`config.mk`:
```
export PLATFORM = ihp-sg13g2
export DESIGN_NAME = mem_port_arbiter_flat
export DESIGN_NICKNAME = d
export VERILOG_FILES = /design/src/rtl/mem_arb_pkg.sv /design/src/rtl/mem_port_arbiter_if.sv /design/src/rtl/arb_pick2.sv /design/src/rtl/mem_port_arbiter.sv /design/src/flat_wrapper.sv
export SDC_FILE = /design/constraint.sdc
export NUM_CORES = 1
export LEC_CHECK = 0
export ABC_AREA = 0
export CAP_MARGIN = 30
export CORE_MARGIN = 20
export CORE_UTILIZATION = 45
export DETAILED_ROUTE_END_ITERATION = 12
export DONT_BUFFER_PORTS = 1
export GPL_TIMING_DRIVEN = 0
export MAX_ROUTING_LAYER = Metal4
export SYNTH_ARGS = -nofsm -noshare
export SYNTH_HDL_FRONTEND = slang
export SYNTH_SLANG_ARGS = --single-unit
```
`constraint.sdc`:
```
create_clock -name clk -period 1.3 [get_ports clk]
set_clock_uncertainty 0.05 [all_clocks]
set_input_delay 0.13 -clock clk [delete_from_list [all_inputs] [get_ports clk]]
set_output_delay 0.13 -clock clk [all_outputs]
set_load 0.005 [all_outputs]
```
`src/rtl/mem_arb_pkg.sv`:
```
// Shared definitions for the memory port arbiter.
//   arb_state_t : transaction sequencer states (IDLE -> ISSUE -> WAIT -> DONE)
//   REQ_FETCH   : requester id of instruction fetch (r0)
//   REQ_LSU     : requester id of the load/store unit (r1)
package mem_arb_pkg;

  typedef enum logic [1:0] {
    IDLE  = 2'd0,
    ISSUE = 2'd1,
    WAIT  = 2'd2,
    DONE  = 2'd3
  } arb_state_t;

  localparam logic REQ_FETCH = 1'b0;
  localparam logic REQ_LSU   = 1'b1;

endpackage

```
`src/rtl/mem_port_arbiter_if.sv`:
```
// Bundle of all requester-side and memory-side signals of mem_port_arbiter.
// Handshake: rN_req is raised with rN_we/rN_addr/rN_wdata stable and held
// until the requester sees the one-cycle rN_gnt pulse (the cycle the access
// is issued to memory); rN_done pulses once when the transaction completes,
// with rN_rdata valid only in that cycle and only for reads. mem_en is a
// one-cycle strobe; mem_rdata must be valid MEM_LAT cycles after it.
//   slave  : arbiter side (consumes requests and mem_rdata)
//   master : requesters + memory model side
// busy is high whenever the arbiter is not idle.
interface mem_port_arbiter_if #(
  parameter int ADDR_W = 32,
  parameter int DATA_W = 32
);
  logic              r0_req;
  logic              r0_we;
  logic [ADDR_W-1:0] r0_addr;
  logic [DATA_W-1:0] r0_wdata;
  logic              r0_gnt;
  logic              r0_done;
  logic [DATA_W-1:0] r0_rdata;

  logic              r1_req;
  logic              r1_we;
  logic [ADDR_W-1:0] r1_addr;
  logic [DATA_W-1:0] r1_wdata;
  logic              r1_gnt;
  logic              r1_done;
  logic [DATA_W-1:0] r1_rdata;

  logic              mem_en;
  logic              mem_we;
  logic [ADDR_W-1:0] mem_addr;
  logic [DATA_W-1:0] mem_wdata;
  logic [DATA_W-1:0] mem_rdata;

  logic              busy;

  modport slave (
    input  r0_req, r0_we, r0_addr, r0_wdata,
    input  r1_req, r1_we, r1_addr, r1_wdata,
    input  mem_rdata,
    output r0_gnt, r0_done, r0_rdata,
    output r1_gnt, r1_done, r1_rdata,
    output mem_en, mem_we, mem_addr, mem_wdata,
    output busy
  );

  modport master (
    output r0_req, r0_we, r0_addr, r0_wdata,
    output r1_req, r1_we, r1_addr, r1_wdata,
    output mem_rdata,
    input  r0_gnt, r0_done, r0_rdata,
    input  r1_gnt, r1_done, r1_rdata,
    input  mem_en, mem_we, mem_addr, mem_wdata,
    input  busy
  );
endinterface

```
`src/rtl/arb_pick2.sv`:
```
// Combinational two-way request picker.
//   req[1:0] : pending requests (bit index = requester id)
//   prio     : id preferred when both request (round-robin build only)
//   gnt_id   : id of the winner (meaningful only when any=1)
//   any      : at least one request pending
// Policy macro: ARB_ROUND_ROBIN_EN selects round-robin (prio breaks ties);
// otherwise fixed priority with the LSU (r1) always winning.
module arb_pick2
  import mem_arb_pkg::*;
(
  input  logic [1:0] req,
  input  logic       prio,
  output logic       gnt_id,
  output logic       any
);

`ifdef ARB_ROUND_ROBIN_EN
  always_comb begin
    any = |req;
    if (req == 2'b11) gnt_id = prio;
    else              gnt_id = req[1] ? REQ_LSU : REQ_FETCH;
  end
`else
  // Fixed priority ignores the preference input.
  logic unused_prio;
  assign unused_prio = prio;

  always_comb begin
    any    = |req;
    gnt_id = req[1] ? REQ_LSU : REQ_FETCH;
  end
`endif

endmodule

```
`src/rtl/mem_port_arbiter.sv`:
```
// Shares a single-port memory between instruction fetch (r0) and the LSU
// (r1), running one transaction at a time: arbitrate in IDLE, strobe the
// memory in ISSUE, wait MEM_LAT cycles in WAIT, report completion in DONE.
// Ports:
//   clk, reset : clock and synchronous active-high reset
//   bus        : mem_port_arbiter_if.slave (requesters, memory, busy)
//   dbg_state  : current sequencer state
// Parameters: ADDR_W, DATA_W, MEM_LAT (>=1, read latency after mem_en).
// Macro ARB_ROUND_ROBIN_EN: round-robin arbitration (pointer resets to r0);
// undefined: fixed priority, r1 beats r0, no pointer.
module mem_port_arbiter
  import mem_arb_pkg::*;
#(
  parameter int ADDR_W  = 32,
  parameter int DATA_W  = 32,
  parameter int MEM_LAT = 2
) (
  input  logic                   clk,
  input  logic                   reset,
  mem_port_arbiter_if.slave      bus,
  output arb_state_t             dbg_state
);

  localparam int CNT_W = $clog2(MEM_LAT) + 1;
  // WAIT lasts counter-load + 1 cycles, i.e. exactly MEM_LAT cycles.
  localparam logic [CNT_W-1:0] CNT_LOAD = CNT_W'(MEM_LAT - 1);

  arb_state_t        state_q, state_d;
  logic              owner_q, owner_d;
  logic              we_q, we_d;
  logic [ADDR_W-1:0] addr_q, addr_d;
  logic [DATA_W-1:0] wdata_q, wdata_d;
  logic [CNT_W-1:0]  cnt_q, cnt_d;
  logic [1:0]        gnt_q, gnt_d;
  logic [1:0]        done_q, done_d;
  logic [DATA_W-1:0] rdata0_q, rdata0_d;
  logic [DATA_W-1:0] rdata1_q, rdata1_d;
  logic              mem_en_q, mem_en_d;
  logic              mem_we_q, mem_we_d;
  logic              busy_q, busy_d;

  logic pick_id, pick_any, pick_prio;

`ifdef ARB_ROUND_ROBIN_EN
  logic prio_q, prio_d;
  assign pick_prio = prio_q;
`else
  assign pick_prio = REQ_LSU;
`endif

  arb_pick2 u_pick (
    .req    ({bus.r1_req, bus.r0_req}),
    .prio   (pick_prio),
    .gnt_id (pick_id),
    .any    (pick_any)
  );

  always_comb begin
    state_d  = state_q;
    owner_d  = owner_q;
    we_d     = we_q;
    addr_d   = addr_q;
    wdata_d  = wdata_q;
    cnt_d    = cnt_q;
    gnt_d    = '0;
    done_d   = '0;
    rdata0_d = '0;
    rdata1_d = '0;
    mem_en_d = 1'b0;
    mem_we_d = 1'b0;
`ifdef ARB_ROUND_ROBIN_EN
    prio_d   = prio_q;
`endif
    case (state_q)
      IDLE: begin
        if (pick_any) begin
          // Outputs are registered, so the ISSUE-cycle strobe and grant are
          // computed here on the IDLE->ISSUE transition.
          state_d         = ISSUE;
          owner_d         = pick_id;
          we_d            = pick_id ? bus.r1_we    : bus.r0_we;
          addr_d          = pick_id ? bus.r1_addr  : bus.r0_addr;
          wdata_d         = pick_id ? bus.r1_wdata : bus.r0_wdata;
          gnt_d[pick_id]  = 1'b1;
          mem_en_d        = 1'b1;
          mem_we_d        = we_d;
`ifdef ARB_ROUND_ROBIN_EN
          prio_d          = ~pick_id;
`endif
        end
      end
      ISSUE: begin
        state_d = WAIT;
        cnt_d   = CNT_LOAD;
      end
      WAIT: begin
        if (cnt_q == '0) begin
          // mem_rdata is valid in this cycle; it goes straight into the
          // registered rdata output presented during DONE.
          state_d         = DONE;
          done_d[owner_q] = 1'b1;
          if (!we_q) begin
            if (owner_q == REQ_LSU) rdata1_d = bus.mem_rdata;
            else                    rdata0_d = bus.mem_rdata;
          end
        end else begin
          cnt_d = cnt_q - 1'b1;
        end
      end
      DONE: begin
        state_d = IDLE;
      end
      default: begin
        state_d = IDLE;
      end
    endcase
    busy_d = (state_d != IDLE);
  end

  always_ff @(posedge clk) begin
    if (reset) begin
      state_q  <= IDLE;
      owner_q  <= REQ_FETCH;
      we_q     <= 1'b0;
      addr_q   <= '0;
      wdata_q  <= '0;
      cnt_q    <= '0;
      gnt_q    <= '0;
      done_q   <= '0;
      rdata0_q <= '0;
      rdata1_q <= '0;
      mem_en_q <= 1'b0;
      mem_we_q <= 1'b0;
      busy_q   <= 1'b0;
`ifdef ARB_ROUND_ROBIN_EN
      prio_q   <= REQ_FETCH;
`endif
    end else begin
      state_q  <= state_d;
      owner_q  <= owner_d;
      we_q     <= we_d;
      addr_q   <= addr_d;
      wdata_q  <= wdata_d;
      cnt_q    <= cnt_d;
      gnt_q    <= gnt_d;
      done_q   <= done_d;
      rdata0_q <= rdata0_d;
      rdata1_q <= rdata1_d;
      mem_en_q <= mem_en_d;
      mem_we_q <= mem_we_d;
      busy_q   <= busy_d;
`ifdef ARB_ROUND_ROBIN_EN
      prio_q   <= prio_d;
`endif
    end
  end

  assign bus.r0_gnt    = gnt_q[0];
  assign bus.r1_gnt    = gnt_q[1];
  assign bus.r0_done   = done_q[0];
  assign bus.r1_done   = done_q[1];
  assign bus.r0_rdata  = rdata0_q;
  assign bus.r1_rdata  = rdata1_q;
  assign bus.mem_en    = mem_en_q;
  assign bus.mem_we    = mem_we_q;
  assign bus.mem_addr  = addr_q;
  assign bus.mem_wdata = wdata_q;
  assign bus.busy      = busy_q;
  assign dbg_state     = state_q;

endmodule
```
`src/flat_wrapper.sv`:
```
// flat-port wrapper written by rule: the top's interface ports become plain ports
module mem_port_arbiter_flat import mem_arb_pkg::*;
#(
  parameter int ADDR_W  = 32,
  parameter int DATA_W  = 32,
  parameter int MEM_LAT = 2
)
  (clk, reset, dbg_state, bus_r0_req, bus_r0_we, bus_r0_addr, bus_r0_wdata, bus_r1_req, bus_r1_we, bus_r1_addr, bus_r1_wdata, bus_mem_rdata, bus_r0_gnt, bus_r0_done, bus_r0_rdata, bus_r1_gnt, bus_r1_done, bus_r1_rdata, bus_mem_en, bus_mem_we, bus_mem_addr, bus_mem_wdata, bus_busy);
  mem_port_arbiter_if #(.ADDR_W(ADDR_W), .DATA_W(DATA_W)) bus_i ();
  input  logic clk;
  input  logic reset;
  output arb_state_t dbg_state;
  input wire logic [$bits(bus_i.r0_req)-1:0] bus_r0_req;
  input wire logic [$bits(bus_i.r0_we)-1:0] bus_r0_we;
  input wire logic [$bits(bus_i.r0_addr)-1:0] bus_r0_addr;
  input wire logic [$bits(bus_i.r0_wdata)-1:0] bus_r0_wdata;
  input wire logic [$bits(bus_i.r1_req)-1:0] bus_r1_req;
  input wire logic [$bits(bus_i.r1_we)-1:0] bus_r1_we;
  input wire logic [$bits(bus_i.r1_addr)-1:0] bus_r1_addr;
  input wire logic [$bits(bus_i.r1_wdata)-1:0] bus_r1_wdata;
  input wire logic [$bits(bus_i.mem_rdata)-1:0] bus_mem_rdata;
  output wire logic [$bits(bus_i.r0_gnt)-1:0] bus_r0_gnt;
  output wire logic [$bits(bus_i.r0_done)-1:0] bus_r0_done;
  output wire logic [$bits(bus_i.r0_rdata)-1:0] bus_r0_rdata;
  output wire logic [$bits(bus_i.r1_gnt)-1:0] bus_r1_gnt;
  output wire logic [$bits(bus_i.r1_done)-1:0] bus_r1_done;
  output wire logic [$bits(bus_i.r1_rdata)-1:0] bus_r1_rdata;
  output wire logic [$bits(bus_i.mem_en)-1:0] bus_mem_en;
  output wire logic [$bits(bus_i.mem_we)-1:0] bus_mem_we;
  output wire logic [$bits(bus_i.mem_addr)-1:0] bus_mem_addr;
  output wire logic [$bits(bus_i.mem_wdata)-1:0] bus_mem_wdata;
  output wire logic [$bits(bus_i.busy)-1:0] bus_busy;
  assign bus_i.r0_req = bus_r0_req;
  assign bus_i.r0_we = bus_r0_we;
  assign bus_i.r0_addr = bus_r0_addr;
  assign bus_i.r0_wdata = bus_r0_wdata;
  assign bus_i.r1_req = bus_r1_req;
  assign bus_i.r1_we = bus_r1_we;
  assign bus_i.r1_addr = bus_r1_addr;
  assign bus_i.r1_wdata = bus_r1_wdata;
  assign bus_i.mem_rdata = bus_mem_rdata;
  assign bus_r0_gnt = bus_i.r0_gnt;
  assign bus_r0_done = bus_i.r0_done;
  assign bus_r0_rdata = bus_i.r0_rdata;
  assign bus_r1_gnt = bus_i.r1_gnt;
  assign bus_r1_done = bus_i.r1_done;
  assign bus_r1_rdata = bus_i.r1_rdata;
  assign bus_mem_en = bus_i.mem_en;
  assign bus_mem_we = bus_i.mem_we;
  assign bus_mem_addr = bus_i.mem_addr;
  assign bus_mem_wdata = bus_i.mem_wdata;
  assign bus_busy = bus_i.busy;
  mem_port_arbiter #(.ADDR_W(ADDR_W), .DATA_W(DATA_W), .MEM_LAT(MEM_LAT)) u_core (.clk(clk), .reset(reset), .bus(bus_i), .dbg_state(dbg_state));
endmodule
```
==> results of run 1 <==
-- cells by family (layout without fill, tap and decap cells) --
kind of cell | count (synthesis) | in the layout | synth area share (%)
compound gates | 72 | 72 | 5.95
buf+inv | 116 | 388 | 8.10
flops | 141 | 141 | 61.9
mux | 66 | 66 | 10.7
other cells | 1 | 141 | 0.0650
simple gates | 148 | 148 | 13.3
-- synth_stat cells (2+ instances only) --
cell      number  area, sq um
buf_1         20          145
buf_2         15          136
a21o_1         3         38.1
o21ai_1       65          590
nand3_1        3         27.2
nor4_2         2         43.5
buf_4          4         58.1
nor2_1         7         50.8
dfrbpq_1     141         6910
inv_1         69          376
and2_1        64          581
buf_8          8          189
nand4_1       64          697
or2_1          2         18.1
nand2b_1       3         27.2
a21oi_1        4         36.3
mux2_1        66         1200
-- area by class of cell --
class	instances	area share, %
tie cells	141	6.04
repair buffers	210	18.6
plain buffers	47	3.34
flip-flops and latches	141	40.8
inverters	69	2.22
clock buffers	49	8.88
clock inverters	13	0.418
multi-input cells	286	19.7
-- metrics by stage --
stage | util [%] | instance area [sq um]
6_report | 71.4 | 16900
2_1_floorplan | - | 12200
4_1_cts | 70.6 | 16800
3_3_place_gp | 51.3 | 12200
3_5_place_dp | 52.5 | 12500
5_1_grt | 71.4 | 16900
-- report_power, final --
part	switching, W	internal, W
combinational	0.000631	0.000751
sequential	0.000218	0.00637
clock	0.00158	0.00367
total	0.00243	0.0108
-- registers in the layout, indices dropped and copies added (netlist names), 2 cells and up --
name,flops
u_core.done_q,2
u_core.dbg_state,2
u_core.bus.mem_wdata,32
u_core.cnt_q,2
u_core.bus.mem_addr,32
u_core.bus.r0_rdata,32
u_core.bus.r1_rdata,32
u_core.gnt_q,2
-- cell usage in the layout, fill, tap and decap left out, types with 3 or more instances in the layout --
| master | instances |
|---|---|
| dlygate4sd3_1 | 164 |
| tiehi | 141 |
| dfrbpq_1 | 139 |
| inv_1 | 82 |
| mux2_1 | 66 |
| o21ai_1 | 65 |
| nand4_1 | 64 |
| and2_1 | 64 |
| buf_8 | 48 |
| buf_1 | 47 |
| buf_2 | 21 |
| buf_16 | 16 |
| buf_4 | 10 |
| nor2_1 | 6 |
| a21oi_1 | 4 |
| a21o_1 | 3 |
| nand3_1 | 3 |
| nand2b_1 | 3 |
-- critical path, stage by stage, from the launching register on --
cell      delay [ns]
dfrbpq_2        0.22
nor2_2          0.07
buf_4           0.10
buf_1           0.10
buf_1           0.12
buf_1           0.20
nand4_1         0.21
o21ai_1         0.07
-- per-layer routing --
layer | share of wire, % | GRT usage (%) | up-vias
Metal5 | 0 | - | -
Metal4 | 5.3 | 0.626 | 0
Metal3 | 40 | 15.3 | 223
Metal2 | 54 | 27.8 | 2511
Metal1 | - | - | 2629
-- worst paths after layout --
path | startpoint | to | slack [ns] | cells after the start
min | reset | u_core.done_q[0]$_SDFF_PP0_ | 0.06 | 4
max reg2reg | u_core.dbg_state[1]$_SDFF_PP0_ | u_core.bus.mem_addr[7]$_SDFFE_PP0P_ | 0.03 | 7
max | u_core.dbg_state[1]$_SDFF_PP0_ | u_core.bus.mem_addr[7]$_SDFFE_PP0P_ | 0.03 | 7
min reg2reg | u_core.owner_q$_SDFFE_PP0P_ | u_core.done_q[0]$_SDFF_PP0_ | 0.23 | 1
-- repair_timing --
| item | in CTS | in global routing |
|---|---|---|
| setup endpoints to repair | 98 | 63 |
| setup buffers | 5 | 0 |
| hold buffers | 159 | 5 |
| endpoints found under the hold margin | 133 | 5 |
| pin swaps | 2 | 0 |
| resized for setup | 17 | 17 |
==> metrics.yaml, run 1 <==
place:
  gp_congestion: 0.787
  dpl.cell_count: 722
  portBuffers: 0
  hpwl_um: 21900
  dp_worst_setup_slack_ns: -0.332
die:
  io_pins: 303
  die_h_um: 197
  die_w_um: 197
  fp-row-count: 40
  coreArea_sq_mm: 0.0237
  tapCellCount: 0
  start_util_pct: 47.0
  die_area_sq_mm: 0.0390
timing:
  max_slew_margin_pct: 88.9
  worstMarginPinSlew_ns: 0.278
  setup_ws_ns: 0.0283
  whs_ns: 0.0597
  finalCritPeriodShare_pct: 97.8
  setup_tns_ns: 0
  slew_violations: 0
  hold_viol_final: 0
  setup_viol: 0
  drv_fanout: 1
  fmax_mhz: 786
  period_needed_ns: 1.27
flow_run:
  maxCapViolCount: 0
detailed_routing:
  first_pass_iters: 5
  metal2_length_um: 17600
  via_per_inst: 5.61
  vias: 5363
  drt-wirelength-per-cell_um: 33.8
  wl_metal3_um: 13000
  drc: 0
  routed-wl-metal4_um: 1710
  drt-total-wl_um: 32300
  first_iter_violations: 311
  drtAntennaViolNets: 0
global_route:
  grt_pass1_vias: 5458
  antenna_found_initial: 0
  grt_max_degree: 17
  grt_pass1_wl_um: 45100
  track_usage_pct: 14.6
  grt_overflow_total: 0
worst_setup_path:
  cp-end-kind: "register"
  crit_type: "reg -> reg"
  worstPathRequired_ns: 1.49
  critPathArrivalTime_ns: 1.46
  cp_max_fo: 8
  start_kind: "register"
status:
  status: "finished with violations"
  violations: "fanout limit"
finish:
  layout-drive-gt1-share_pct: 10.5
  multi_input_area_sq_mm: 0.00334
  fillCellCount: 962
  syn_to_final_growth_pct: 51.8
  layout.nets: 1111
  antennaDiodeCount: 0
  final-seq-area_sq_mm: 0.00691
  fin_cells: 956
hold_path:
  hp-class: "in -> reg"
power_and_ir_drop:
  ir_drop_mv: 9.32
  leakagePower_nw: 592
  power_density_mw_per_mm2: 781
  power_w: 0.0132
clock_network:
  cts_tree: "done"
  htree_levels: 5
  clockBufferDepth: 3
  clock-sinks: 141
  clkSlewWorstSetupHoldPaths_ns: 0.03
  clock_latency_ns: 0.37
  cts_made_buffers: 49
  root_buffer: "buf_8"
synth:
  ys_seq_elements: 141
  synth.avg_cell_area_sq_um: 20.5
  yosys_warnings: 1
  ys_types: 21
  ys_seq_area_share_pct: 61.9
  synthCells: 544
  synth_flop_cell: "dfrbpq_1"
  synth_area_sq_mm: 0.0112
Note: power is estimated with default switching activity, not from simulation.
==> run 2: changes to the inputs <==
--- a/config.mk
+++ b/config.mk
@@ -13,6 +13,7 @@
 export DONT_BUFFER_PORTS = 1
 export GPL_TIMING_DRIVEN = 0
 export MAX_ROUTING_LAYER = Metal4
+export SETUP_SLACK_MARGIN = 0.4
 export SYNTH_ARGS = -nofsm -noshare
 export SYNTH_HDL_FRONTEND = slang
 export SYNTH_SLANG_ARGS = --single-unit
==> metrics.yaml, run 2 (synthesis results as in run 1) <==
clock_network:
  clock_latency_ns: 0.37  # about the same
  cts_made_buffers: 49  # unchanged
  htree_levels: 5  # unchanged
  root_buffer: "buf_8"
  clock-sinks: 141  # unchanged
  clockBufferDepth: 3  # unchanged
  clkSlewWorstSetupHoldPaths_ns: 0.03  # about the same
  cts_tree: "done"
timing:
  worstMarginPinSlew_ns: 0.249  # -0.0295 ns
  hold_viol_final: 0  # unchanged
  rsz0062_at_grt: "yes"
  max_slew_margin_pct: 90.1  # +1.2 points
  fmax_mhz: 844  # +7.3%
  slew_violations: 0  # unchanged
  period_needed_ns: 1.18  # -0.0870 ns
  whs_ns: 0.00214  # -0.0576 ns
  setup_viol: 0  # unchanged
  finalCritPeriodShare_pct: 91.1  # -6.7 points
  drv_fanout: 1  # unchanged
worst_setup_path:
  cpLargestDelayFamily: "buffers and inverters"
  critPathMostFrequentCell: "buf_8"
  critPathArrivalTime_ns: 1.39  # -0.07 ns
  cp-end-kind: "register"
  reg2reg_to: "u_core.bus.r1_rdata[20]$_SDFF_PP0_"
  critPathMaxStageDelay_ns: 0.22  # about the same
  r2r-start: "u_core.dbg_state[0]$_SDFF_PP0_"
  start_kind: "register"
  worstPathRequired_ns: 1.50  # about the same
  path_buf_inv: 4  # unchanged
  crit_type: "reg -> reg"
  path_cells: "nand2b_1, buf_8, nor4_2, buf_8, buf_16, buf_1, and2_1"
  reg2regPathDepth: 7  # unchanged
  slowest_stage: "dfrbpq_2"
  cp_max_fo: 5  # -3
  ff2ff_setup_slack_ns: 0.12  # +0.09 ns
hold_path:
  min_to: "u_core.bus.mem_addr[0]$_SDFFE_PP0P_"
  whs_path_depth: 3  # -1
  hp-class: "in -> reg"
  min_from: "bus_r0_addr[0]"
global_route:
  grt_pass1_vias: 5593  # +2.5%
  grt_pass1_wl_um: 47700  # +5.9%
  grt_max_degree: 17  # unchanged
  grt_overflow_total: 0  # unchanged
  antenna_found_initial: 0  # unchanged
  track_usage_pct: 15.6  # +0.95 points
power_and_ir_drop:
  power_density_mw_per_mm2: 753  # -3.6%
  leakagePower_nw: 562  # -5.1%
  power_w: 0.0137  # +3.4%
  ir_drop_mv: 12.0  # +28%
detailed_routing:
  vias: 5437  # +1.4%
  first_iter_violations: 380  # +22%
  drt-total-wl_um: 34000  # +5.4%
  drt-wirelength-per-cell_um: 34.9  # +3.4%
  drc: 0  # unchanged
  via_per_inst: 5.58  # -0.49%
  drtAntennaViolNets: 0  # unchanged
  first_pass_iters: 4  # -1
die:
  die_w_um: 197  # unchanged
  start_util_pct: 47.0  # unchanged
  die_area_sq_mm: 0.0390  # unchanged
  fp-row-count: 40  # unchanged
  coreArea_sq_mm: 0.0237  # unchanged
  tapCellCount: 0  # unchanged
  die_h_um: 197  # unchanged
  io_pins: 303  # unchanged
finish:
  final_common_cell: "dlygate4sd3_1"
  layout-drive-gt1-share_pct: 12.6  # +2.2 points
  utilization_pct: 76.5  # +5.2 points
  antennaDiodeCount: 0  # unchanged
  final_cell_mix: "163 x dlygate4sd3_1, 141 x tiehi, 139 x dfrbpq_1, 82 x inv_1, 66 x mux2_1"
  syn_to_final_growth_pct: 62.8
  layout.nets: 1129  # +1.6%
status:
  violations: "fanout limit"
  status: "finished with violations"
flow_run:
  maxCapViolCount: 0  # unchanged
place:
  hpwl_um: 21800  # -0.70%
  gp_congestion: 0.825  # +4.8%
  portBuffers: 0  # unchanged
==> run 2: changes by cell type in the layout (fill, tap and decap cells not counted), moves of 3 or more <==
cell	change
buf_2	-8
buf_8	+7
buf_1	-3
buf_4	-4
buf_16	+27
==> run 2: layer usage <==
layer | global-route usage [%] | part of all wire [%] | routed length [um]
Metal2 | 29.9 | 55 | 18600
Metal3 | 16.1 | 41 | 13900
Metal4 | 0.603 | 4.6 | 1580
Metal5 | - | 0 | 0
==> run 2: layout make-up <==
class                           instances  area [sq um]
Buffer                                 47           963
Timing Repair Buffer                  228          3970
Inverter                               69           376
Clock inverter                         13          70.8
Tie cell                              141          1020
Multi-Input combinational cell        286          3350
Sequential cell                       141          6910
Fill cell                             842          5570
Clock buffer                           49          1500
==> run 2: worst max path at each step <==
stage                                        start                                     to  depth (start not counted)
floorplan             u_core.cnt_q[0]$_SDFFE_PP0P_     u_core.bus.r0_rdata[11]$_SDFF_PP0_                          4
global placement    u_core.dbg_state[1]$_SDFF_PP0_     u_core.bus.r1_rdata[26]$_SDFF_PP0_                          5
detailed placement  u_core.dbg_state[1]$_SDFF_PP0_    u_core.bus.mem_addr[0]$_SDFFE_PP0P_                          9
CTS                 u_core.dbg_state[0]$_SDFF_PP0_  u_core.bus.mem_wdata[29]$_SDFFE_PP0P_                          9
global route        u_core.dbg_state[1]$_SDFF_PP0_   u_core.bus.mem_wdata[7]$_SDFFE_PP0P_                          9
finish              u_core.dbg_state[0]$_SDFF_PP0_     u_core.bus.r1_rdata[20]$_SDFF_PP0_                          7
==> run 2: report_power, final <==
group / switching [W] / internal [W] / total, W
Sequential: 0.000221 / 0.00637 / 0.00659
Clock: 0.00159 / 0.00367 / 0.00526
Combinational: 0.000720 / 0.00110 / 0.00182
==> run 2: worst reg2reg max path, stage by stage (launching register included) <==
cell and delay (ns):
dfrbpq_2 0.22, nand2b_1 0.14, buf_8 0.11, nor4_2 0.17
buf_8 0.14, buf_16 0.08, buf_1 0.07, and2_1 0.09
==> run 2: what timing repair did <==
| item | 4_1_cts | 5_1_grt |
|---|---|---|
| endpoints found under the setup margin | 137 | 139 |
| gates resized for setup | 97 | 15 |
| pin swaps | 52 | 13 |
| hold endpoints to repair | 133 | 1 |
| hold buffers | 162 | 1 |
| setup buffers | 21 | 3 |
| gates cloned | 0 | 0 |
==> run 2: metrics by stage <==
stage / instances / worst slack, ns / area, sq um / setup TNS, ns
after floorplan: 684 / 0.256 / 12400 / 0
after global placement: 684 / 0.0612 / 12400 / 0
after detailed placement: 721 / -0.538 / 12700 / -32.29
after CTS: 966 / 0.117 / 18000 / 0
after global routing: 974 / 0.0688 / 18200 / 0
final: 974 / 0.115 / 18200 / 0
==> run 3: changes to the inputs <==
--- a/config.mk
+++ b/config.mk
@@ -6,13 +6,14 @@
 export NUM_CORES = 1
 export LEC_CHECK = 0
 export ABC_AREA = 0
+export BUFFER_PORTS_ARGS = -buffer_cell sg13g2_buf_2
 export CAP_MARGIN = 30
 export CORE_MARGIN = 20
 export CORE_UTILIZATION = 45
 export DETAILED_ROUTE_END_ITERATION = 12
-export DONT_BUFFER_PORTS = 1
 export GPL_TIMING_DRIVEN = 0
 export MAX_ROUTING_LAYER = Metal4
+export PLACE_DENSITY = 0.77
 export SETUP_SLACK_MARGIN = 0.4
 export SYNTH_ARGS = -nofsm -noshare
 export SYNTH_HDL_FRONTEND = slang
==> metrics.yaml, run 3 (synthesis results as in run 1) <==
die:
  start_util_pct: 47.0  # unchanged
  die_w_um: 197  # unchanged
  tapCellCount: 0  # unchanged
  fp-row-count: 40  # unchanged
  io_pins: 303  # unchanged
  coreArea_sq_mm: 0.0237  # unchanged
  die_h_um: 197  # unchanged
  die_area_sq_mm: 0.0390  # unchanged
detailed_routing:
  metal2_length_um: 20200  # +8.6%
  drtAntennaViolNets: 0  # unchanged
  vias: 6322  # +16%
  via_per_inst: 5.15  # -7.8%
  drc: 0  # unchanged
  first_iter_violations: 433  # +14%
  drt-total-wl_um: 36500  # +7.2%
  drt-wirelength-per-cell_um: 29.7  # -15%
  first_pass_iters: 5  # +1
  routed-wl-metal4_um: 1270  # -20%
  wl_metal3_um: 15000  # +8.5%
worst_setup_path:
  crit_type: "reg -> reg"
  cp-end-kind: "register"
  ff2ff_setup_slack_ns: 0.14  # +0.02 ns
  reg2regPathDepth: 9  # +2
  critPathArrivalTime_ns: 1.33  # -0.06 ns
  r2r-start: "u_core.dbg_state[0]$_SDFF_PP0_"
  setup.worst_path.start: "u_core.dbg_state[0]$_SDFF_PP0_"
  start_kind: "register"
  worstPathRequired_ns: 1.47  # -0.03 ns
  reg2reg_to: "u_core.bus.mem_addr[2]$_SDFFE_PP0P_"
  cp_max_fo: 8  # +3
timing:
  hold_viol_final: 0  # unchanged
  setup_tns_ns: 0  # unchanged
  setup_ws_ns: 0.136  # +0.0210 ns
  worstMarginPinSlew_ns: 0.248  # -0.00110 ns
  setup_viol: 0  # unchanged
  period_needed_ns: 1.16  # -0.0210 ns
  rsz0062_at_grt: "yes"
  finalCritPeriodShare_pct: 89.5  # -1.6 points
  fmax_mhz: 859  # +1.8%
  slew_violations: 0  # unchanged
  drv_fanout: 1  # unchanged
  max_slew_margin_pct: 90.1  # about the same
  whs_ns: 0.0145  # +0.0124 ns
finish:
  layout.nets: 1383  # +22%
  final_common_cell: "buf_2"
  fillCellCount: 716  # -15%
  antennaDiodeCount: 0  # unchanged
  final_cell_mix: "313 x buf_2, 141 x tiehi, 136 x dfrbpq_1, 111 x dlygate4sd3_1, 82 x inv_1"
  syn_to_final_growth_pct: 80.2
  layout-drive-gt1-share_pct: 34.7  # +22 points
  design_area_sq_mm: 0.0201  # +11%
power_and_ir_drop:
  power.share.clock_pct: 37.6  # -0.9 points
  combPwrFrac_pct: 16.3  # +3.0 points
  pwr-share-seq_pct: 46.1  # -2.1 points
  ir_drop_mv: 8.50  # -29%
  leakagePower_nw: 474  # -16%
  switchingPower_w: 0.00266  # +5.1%
  power_density_mw_per_mm2: 701  # -6.9%
  intPower_w: 0.0114  # +2.6%
  swShare_pct: 18.9  # +0.38 points
flow_run:
  maxCapViolCount: 0  # unchanged
global_route:
  grt_pass1_wl_um: 51600  # +8.1%
  grt_overflow_total: 0  # unchanged
  antenna_found_initial: 0  # unchanged
  grt_max_degree: 17  # unchanged
  track_usage_pct: 16.6  # +1.1 points
  grt_pass1_vias: 6585  # +18%
hold_path:
  min_from: "bus_r1_wdata[0]"
  whs_path_depth: 4  # +1
  hp-class: "in -> reg"
  min_to: "u_core.bus.mem_wdata[0]$_SDFFE_PP0P_"
clock_network:
  htree_levels: 5  # unchanged
  clkSlewWorstSetupHoldPaths_ns: 0.02  # about the same
  root_buffer: "buf_8"
  clock-sinks: 141  # unchanged
  clockBufferDepth: 3  # unchanged
  clock_latency_ns: 0.37  # about the same
  cts_tree: "done"
  cts_made_buffers: 49  # unchanged
place:
  portBuffers: 300  # +300
  dp_worst_setup_slack_ns: -0.443  # +0.0943 ns
  place_area_sq_mm: 0.0154  # +22%
  hpwl_um: 23400  # +7.4%
  gp_congestion: 0.777  # -5.8%
status:
  violations: "fanout limit"
  status: "finished with violations"
==> run 3: cell type report <==
class                   instances  area [sq um]  share of cell area, %
tie cells                     141          1020                   5.09
clock inverters                13          70.8                  0.352
repair buffers                482          5870                   29.2
multi-input cells             286          3350                   16.7
flip-flops and latches        141          6920                   34.4
clock buffers                  49          1500                   7.48
plain buffers                  47          1000                   4.99
inverters                      69           376                   1.87
==> run 3: worst max-delay path by stage <==
| stage | endpoint | slack, ns | cells past startpoint |
|---|---|---|---|
| floorplan | u_core.bus.r0_rdata[11]$_SDFF_PP0_ | 0.26 | 4 |
| global placement | u_core.bus.r0_rdata[22]$_SDFF_PP0_ | 0.13 | 5 |
| detailed placement | u_core.bus.mem_addr[3]$_SDFFE_PP0P_ | -0.44 | 9 |
| CTS | u_core.bus.mem_addr[2]$_SDFFE_PP0P_ | 0.20 | 9 |
| global route | u_core.bus.mem_addr[2]$_SDFFE_PP0P_ | 0.1 | 9 |
| finish | u_core.bus.mem_addr[2]$_SDFFE_PP0P_ | 0.14 | 9 |
==> run 3: timing repair <==
action | CTS | global route
setup buffers | 19 | 11
pin swaps | 58 | 19
setup endpoints to repair | 136 | 136
hold endpoints to repair | 106 | 1
resized for setup | 87 | 31
hold buffers | 109 | 2
==> run 3: through the flow <==
stage | total power [W] | cells | utilization [%]
2_1_floorplan | 0.00728 | 684 | -
5_1_grt | 0.0145 | 1228 | 84.7
6_report | 0.0141 | 1228 | 84.7
3_3_place_gp | 0.00791 | 984 | 63.8
4_1_cts | 0.0138 | 1215 | 83.0
3_5_place_dp | 0.00801 | 1025 | 65.1
==> run 3: routing by layer <==
metal	vias to the layer above	share of wire, %	global-route usage [%]
Metal1	3179	-	-
Metal2	2973	55	31.0
Metal3	170	41	17.9
Metal4	0	3.5	0.626
Metal5	-	0	-
==> run 3: power by group through the flow <==
stage,clock network (W),registers (W),logic (W)
finish,0.00530,0.00649,0.00230
global route,0.00554,0.00652,0.00245
CTS,0.00528,0.00649,0.00199
detailed placement,0,0.00653,0.00149
global placement,0,0.00652,0.00139
floorplan,0,0.00652,0.000758
==> run 3: worst max-delay path, stage by stage, from the launching register on <==
cell and delay [ns]:
dfrbpq_2 0.21, nor2_2 0.06, buf_8 0.08, a21o_1 0.12, buf_8 0.08, buf_16 0.07
buf_16 0.08, buf_16 0.08, buf_16 0.07, o21ai_1 0.11
